$ cat src/rtl/rom_arbiter.sv
// rom_arbiter: two-port round-robin arbiter in front of a 128-byte word-read ROM.
// One transaction is in flight at a time: IDLE grants a requester, ISSUE drives
// a single ROM read, RESP presents the word to the owning port until it is taken.
// Out-of-range addresses skip the ROM and return an error response.
//
// Ports:
//   clk, rst_n               clock, synchronous active-low reset
//   req{0,1}_valid/addr      request handshake and byte address (port 0 fetch, port 1 data)
//   req{0,1}_ready           request accepted this cycle (IDLE only, granted port only)
//   rsp{0,1}_valid/ready     response handshake
//   rsp{0,1}_data/err        read word / error flag, held stable while valid
//   rom_addr, rom_enable     ROM read address and enable (enable high only in ISSUE)
//   rom_out                  ROM registered read word, valid the cycle after enable
//
// Configuration:
//   ROM_ARB_ALIGN_CHECK_EN   when defined, addresses with addr[1:0] != 0 are errors too.
module rom_arbiter #(
  parameter int unsigned ROM_MAX_ADDR = 124
) (
  input  logic        clk,
  input  logic        rst_n,
  input  logic        req0_valid,
  input  logic [31:0] req0_addr,
  output logic        req0_ready,
  output logic        rsp0_valid,
  input  logic        rsp0_ready,
  output logic [31:0] rsp0_data,
  output logic        rsp0_err,
  input  logic        req1_valid,
  input  logic [31:0] req1_addr,
  output logic        req1_ready,
  output logic        rsp1_valid,
  input  logic        rsp1_ready,
  output logic [31:0] rsp1_data,
  output logic        rsp1_err,
  output logic [31:0] rom_addr,
  output logic        rom_enable,
  input  logic [31:0] rom_out
);

  localparam int unsigned AW = 32;
  localparam int unsigned DW = 32;
  localparam logic [AW-1:0] MAX_ADDR = AW'(ROM_MAX_ADDR);

  typedef enum logic [1:0] {
    IDLE  = 2'd0,
    ISSUE = 2'd1,
    RESP  = 2'd2
  } state_t;

  state_t        state;
  logic          owner;        // port that owns the in-flight transaction
  logic          last_q;       // port granted most recently
  logic [AW-1:0] addr_q;
  logic          err_q;
  logic          rsp_valid_q;
  logic          live_q;       // first RESP cycle of a legal read: word comes straight from rom_out
  logic [DW-1:0] data_q;

  logic          gnt1_c;
  logic          accept_c;
  logic [AW-1:0] acc_addr_c;
  logic          bad_c;
  logic          rsp_ready_c;
  logic [DW-1:0] rsp_data_c;

  // Round-robin grant: a lone requester wins, a tie goes to the port not granted last.
  assign gnt1_c     = req1_valid & (~req0_valid | ~last_q);
  assign accept_c   = (state == IDLE) & (req0_valid | req1_valid);
  assign acc_addr_c = gnt1_c ? req1_addr : req0_addr;

  assign req0_ready = rst_n & (state == IDLE) & req0_valid & ~gnt1_c;
  assign req1_ready = rst_n & (state == IDLE) & gnt1_c;

  // Unsigned full-width range compare, so wrap-around values are errors too.
`ifdef ROM_ARB_ALIGN_CHECK_EN
  assign bad_c = (acc_addr_c > MAX_ADDR) || (acc_addr_c[1:0] != 2'b00);
`else
  assign bad_c = (acc_addr_c > MAX_ADDR);
`endif

  assign rsp_ready_c = owner ? rsp1_ready : rsp0_ready;

  // ROM data lands one cycle after ISSUE; it is captured into data_q to stay stable afterwards.
  assign rsp_data_c = live_q ? rom_out : data_q;

  assign rsp0_valid = rsp_valid_q & ~owner;
  assign rsp1_valid = rsp_valid_q & owner;
  assign rsp0_data  = rsp0_valid ? rsp_data_c : '0;
  assign rsp1_data  = rsp1_valid ? rsp_data_c : '0;
  assign rsp0_err   = rsp0_valid & err_q;
  assign rsp1_err   = rsp1_valid & err_q;
  assign rom_addr   = addr_q;

  // Transaction FSM with registered response and ROM controls.
  always_ff @(posedge clk) begin
    if (!rst_n) begin
      state       <= IDLE;
      owner       <= 1'b0;
      last_q      <= 1'b1;
      addr_q      <= '0;
      err_q       <= 1'b0;
      rsp_valid_q <= 1'b0;
      live_q      <= 1'b0;
      data_q      <= '0;
      rom_enable  <= 1'b0;
    end else begin
      case (state)
        IDLE: begin
          if (accept_c) begin
            addr_q <= acc_addr_c;
            owner  <= gnt1_c;
            last_q <= gnt1_c;
            err_q  <= bad_c;
            if (bad_c) begin
              data_q      <= '0;
              live_q      <= 1'b0;
              rsp_valid_q <= 1'b1;
              state       <= RESP;
            end else begin
              rom_enable <= 1'b1;
              state      <= ISSUE;
            end
          end
        end
        ISSUE: begin
          rom_enable  <= 1'b0;
          rsp_valid_q <= 1'b1;
          live_q      <= 1'b1;
          state       <= RESP;
        end
        RESP: begin
          if (live_q) begin
            data_q <= rom_out;
            live_q <= 1'b0;
          end
          if (rsp_ready_c) begin
            rsp_valid_q <= 1'b0;
            live_q      <= 1'b0;
            state       <= IDLE;
          end
        end
        default: begin
          rom_enable  <= 1'b0;
          rsp_valid_q <= 1'b0;
          state       <= IDLE;
        end
      endcase
    end
  end

endmodule

$ cat config.mk
export PLATFORM = ihp-sg13g2
export DESIGN_NAME = rom_arbiter
export DESIGN_NICKNAME = d
export VERILOG_FILES = /design/src/rtl/rom_arbiter.sv
export SDC_FILE = /design/constraint.sdc
export NUM_CORES = 1
export LEC_CHECK = 0
export BUFFER_PORTS_ARGS = -buffer_cell sg13g2_buf_2
export CORE_UTILIZATION = 29
export CTS_BUF_LIST = sg13g2_buf_8
export DETAILED_ROUTE_END_ITERATION = 16
export PLACE_DENSITY_LB_ADDON = 0.3
export SETUP_SLACK_MARGIN = 0.1
export SLEW_MARGIN = 20
export SYNTH_ARGS = -nofsm -noshare
export SYNTH_HDL_FRONTEND = slang
export SYNTH_SLANG_ARGS = --single-unit
$ cat constraint.sdc
create_clock -name clk -period 1.2 [get_ports clk]
set_input_delay 0.06 -clock clk [delete_from_list [all_inputs] [get_ports clk]]
set_output_delay 0.06 -clock clk [all_outputs]
set_load 0.01 [all_outputs]
### After elaboration in Yosys (flattened, before gate mapping)

Cells that the tools add are included.

* reduce and logical (&&, ||, !) cells: 9
* eq/ne operators: 6
* magnitude comparators: 1
* muxes and demuxes: 22
* bitwise operators: 17

Operators with widths (number)
* 2-to-1 mux 32 bit: 6
* one-hot mux 32 bit (2 select lines): 1
* > comparator 32 x 7 -> 1 bit (second input constant): 1
* AND reduction 3 bit: 4
* bitwise AND 1 bit: 10
* 2-to-1 mux 1 bit: 8
* inequality test 2 bit (second input constant): 4
* 2-to-1 mux 2 bit: 3
* one-hot mux 1 bit (3 select lines): 2
* one-hot mux 2 bit (3 select lines): 1
* inverter 1 bit: 5
* AND reduction 2 bit: 2
* nonzero test 3 bit: 1
* == test 2 x 1 -> 1 bit (second input constant): 1
* == test 2 bit (second input constant): 1
* zero test 2 bit: 1
* OR 1 bit: 2
* one-hot mux 1 bit (2 select lines): 1
* nonzero test 2 bit: 1

* logic and storage cells: 64
* bits in registers: 72
* output and inout port bits: 103

### Depth between registers and ports, before layout

* word-level depth: 8
* gate-level depth with buffers: 8

### Worst setup path before layout

OpenSTA, ideal clock, no wires.

* kind: register to register
* from: reg state[1]
* to: reg live_q
* arrival time: 0.994 ns
* library setup time: 0.122 ns
* path buffers: 3
* cell stages (with the launch flop): 9
* path slack: 0.084 ns
* clock period less this slack: 1.116 ns
* path through: dfrbpq_1 > buf_16 > nor4_2 > nand4_1 > nor4_2 > nor2_2 > buf_8 > buf_16 > a21oi_2

* longest elaborated chain between the ends: 4
* elaborated cells between the ends (all ways): 9
* those cells by class: eq/ne: 4; mux: 1; bitwise: 1; reduce/logical: 3

RTL lines
* start: declaration: RTL line 51 `state_t state;`
* start signal: assignment: RTL line 98 `state <= IDLE;`
* start signal: assignment: RTL line 119 `state <= RESP;`
* start signal: assignment: RTL line 122 `state <= ISSUE;`
* zero test 2 bit: RTL line 69, 108
* bitwise AND 1 bit: RTL line 69 `assign accept_c = (state == IDLE) & (req0_valid | req1_valid);`
* inequality test 2 bit (no source line)
* AND reduction 3 bit (no source line)
* end signal: assignment: RTL line 104 `live_q <= 1'b0;`
* end signal: assignment: RTL line 117 `live_q <= 1'b0;`
* end signal: assignment: RTL line 129 `live_q <= 1'b1;`
* end: declaration: RTL line 57 `logic live_q;`

Parallel ways exist; a longest one is shown, timed or not.
A chain may end at the register's enable or synchronous reset.

### Worst setup path in the final report

* from: reg state[1]
* to: reg data_q[20]

* longest elaborated chain between the ends: 4
* elaborated cells between the ends (all ways): 8
* those cells by class: eq/ne: 3; mux: 1; bitwise: 1; reduce/logical: 3

RTL lines
* zero test 2 bit: RTL line 69, 108
* bitwise AND 1 bit: RTL line 69
* inequality test 2 bit (no source line)
* AND reduction 3 bit (no source line)
* end signal: assignment: RTL line 134 `data_q <= rom_out;`
* end: declaration: RTL line 58 `logic [DW-1:0] data_q;`

Parallel ways exist; a longest one is shown, timed or not.

==> flow_summary.yaml <==
critical_path:
  endpoint_kind: "flip-flop"
  crit_fanout: 8
  worstReg2RegStart: "state[1]$_SDFFE_PN0P_"
  crit_required_ns: 1.31
  path_class: "flip-flop to flip-flop"
  rrSetupSlack_ns: 0.07
  reg2reg_to: "data_q[20]$_SDFFE_PN0P_"
  worstPathArrival_ns: 1.24
  worstSetupStartpointType: "flip-flop"
  r2r_cells: 9
sta:
  tightest_slew_ns: 0.243
  hold_viol_final: 0
  whs_ns: 0.0312
  slew_violations: 0
  setup_ws_ns: 0.0680
  setup_tns_ns: 0
  max_freq_mhz: 883
  drv_fanout: 1
  setup_viol: 0
  relSlewSlack_pct: 90.3
  rsz0062_at_grt: "yes"
  skew_ns: 0.00246
  period_minus_slack_ns: 1.13
  period_share_pct: 94.3
grt:
  grt_overflow: 0
  grt_pass1_wl_mm: 34.9
  first_global_vias: 5204
  grt_max_degree: 17
  antenna_found_initial: 0
  gr-usage-all-layers_pct: 6.96
worst_hold_path:
  holdPathStages: 3
  min_from: "rst_n"
  hp-class: "primary input to flip-flop"
  hold_end: "err_q$_SDFFE_PN0P_"
place:
  hpwl_mm: 18.6
  port_buffers: 204
  dp_slack_ns: 0.000582
  placed_area_mm2: 0.0114
  place.gp.congestion: 0.599
layout:
  fin_area_mm2: 0.0122
  fillers: 1903
  fin_nets: 998
  layout_common_cells: "buf_2, nor2_1, tiehi"
  drive_above_1_share_pct: 36.0
  n_antenna_cell: 0
  syn_to_final_growth_pct: 39.4
  layout_commonest_cell: "buf_2"
floorplan:
  initial_core_util_pct: 29.8
  row_count: 45
  boundaryPins: 205
  die_w_um: 209
  die_y_um: 209
  dieArea_mm2: 0.0437
  fp.coreArea_mm2: 0.0295
  taps: 0
logic_synthesis:
  syn-cell-area_mm2: 0.00878
  yosysSeqAreaShare_pct: 40.2
  avgSynthCellArea_um2: 15.9
  synth_cells: 553
  ys_warn_count: 1
  yosysUniqueCellTypes: 28
  synth.ff_latch_count: 72
power:
  power.switching_mw: 1.23
  vdd_drop_max_uv: 13600
  leakage_nw: 1150
  powerDensity_mw_per_mm2: 502
  total_power_mw: 6.14
  p_sw_share_pct: 20.0
  combPwrFrac_pct: 15.3
  p_clk_share_pct: 28.2
  seq_power_share_pct: 56.5
  p_int_mw: 4.91
clocking:
  tritoncts: "built"
  clock-sinks: 72
  numCtsBuffers: 17
  htree_levels: 4
  ctsRootBufferMaster: "buf_8"
  cts.clk_slew.worst_paths_ns: 0.03
  clk_latency_ns: 0.23
  clock_path_buffers: 2
  holdBufCountCts: 0
routing:
  via_per_inst: 5.22
  post-route-drc-count: 0
  ant_nets: 0
  vias: 4705
  drtIter0Drc: 237
  wl_metal2_mm: 11.3
  drtPass1Iterations: 4
  wl_per_cell_um: 25.1
  metal4_length_um: 206
  wl_mm: 22.6
  dr_wl_metal3_mm: 11.1
outcome:
  violations: "max-fanout violations"
  outcome: "finished with violations"
run:
  maxCapViolations: 0
## worst max path at each step
| stage | from | endpoint | slack, ns | cells after the start |
|---|---|---|---|---|
| floorplan | state[1]$_SDFFE_PN0P_ | live_q$_SDFFE_PN0P_ | 0.13 | 8 |
| global placement | req0_addr[12] | data_q[7]$_SDFFE_PN0P_ | 0.001 | 9 |
| CTS | state[1]$_SDFFE_PN0P_ | data_q[1]$_SDFFE_PN0P_ | 0.03 | 8 |
| global route | state[1]$_SDFFE_PN0P_ | data_q[1]$_SDFFE_PN0P_ | -0.06 | 8 |
| finish | state[1]$_SDFFE_PN0P_ | data_q[20]$_SDFFE_PN0P_ | 0.07 | 9 |
| detailed placement | req1_addr[7] | data_q[9]$_SDFFE_PN0P_ | 0.0006 | 9 |
## stage by stage
step / util [%] / instances
after floorplan: - / 624
after global placement: 38.8 / 866
after detailed placement: 38.8 / 866
after CTS: 41.1 / 898
after global routing: 41.5 / 902
final: 41.5 / 902
## state kept, by name, indices dropped and copies added, names as in the netlist
name,cells
data_q,32
rom_addr,32
state,2
err_q,1
last_q,1
live_q,1
owner,1
rom_enable,1
rsp_valid_q,1
## timing repair
item / in CTS / in global routing
gates resized for setup: 28 / 18
pin swaps: 7 / 5
setup endpoints to repair: 126 / 118
cloned: 0 / 0
setup buffers: 7 / 4
## worst max-delay path, stage by stage, from the launching register on
cell      delay (ns)
dfrbpq_2        0.20
buf_8           0.09
inv_1           0.04
nor3_1          0.10
buf_2           0.15
buf_8           0.10
buf_2           0.09
a21oi_1         0.06
nand2b_1        0.10
a21oi_2         0.08
## routing by layer
layer	GRT usage, %	vias up	part of all wire [%]
Metal5	0	-	0
Metal4	0.120	0	0.91
Metal3	12.3	35	49
Metal2	15.7	2096	50
Metal1	-	2574	-
## cell families after synthesis
group,synth area share [%]
AO/OA/AOI/OAI,13.7
multiplexers,13.4
AND/OR/NAND/NOR,25.1
other,0.0827
buffers and inverters,7.44
flip-flops,40.2
## Yosys cell counts (all sizes together)
| library cell | n | area (um2) |
|---|---|---|
| nor2b | 2 | 18.1 |
| tiehi | 1 | 7.26 |
| nor3 | 39 | 354 |
| a21o | 1 | 12.7 |
| mux2 | 65 | 1180 |
| and2 | 69 | 626 |
| nand2 | 6 | 43.5 |
| nor4 | 14 | 218 |
| a21oi | 102 | 1090 |
| nand3 | 2 | 18.1 |
| o21ai | 10 | 90.7 |
| nor2 | 75 | 548 |
| or2 | 2 | 20.0 |
| nand2b | 35 | 318 |
| dfrbpq | 72 | 3530 |
| buf | 46 | 597 |
| inv | 5 | 27.2 |
| nand4 | 4 | 43.5 |
| a22oi | 1 | 10.8 |
| dlygate4sd2 | 2 | 29.0 |
## power groups by stage
| stage | combinational, mW | clock (mW) | sequential [mW] |
|---|---|---|---|
| after global routing | 1.05 | 1.89 | 3.48 |
| after CTS | 0.929 | 1.79 | 3.47 |
| final | 0.941 | 1.73 | 3.46 |
| after detailed placement | 0.894 | 0 | 3.49 |
| after floorplan | 0.456 | 0 | 3.51 |
| after global placement | 0.889 | 0 | 3.49 |
## layout make-up
| cell class | count | area [um2] | share of cell area (%) |
|---|---|---|---|
| clock buffer | 17 | 401 | 3.28 |
| clock inverter | 8 | 43.5 | 0.356 |
| inverter | 5 | 27.2 | 0.222 |
| multi-input combinational | 427 | 4630 | 37.8 |
| sequential | 72 | 3530 | 28.9 |
| tie | 72 | 523 | 4.27 |
| timing repair buffer | 301 | 3080 | 25.2 |
Power figures use the tool's default switching activity.
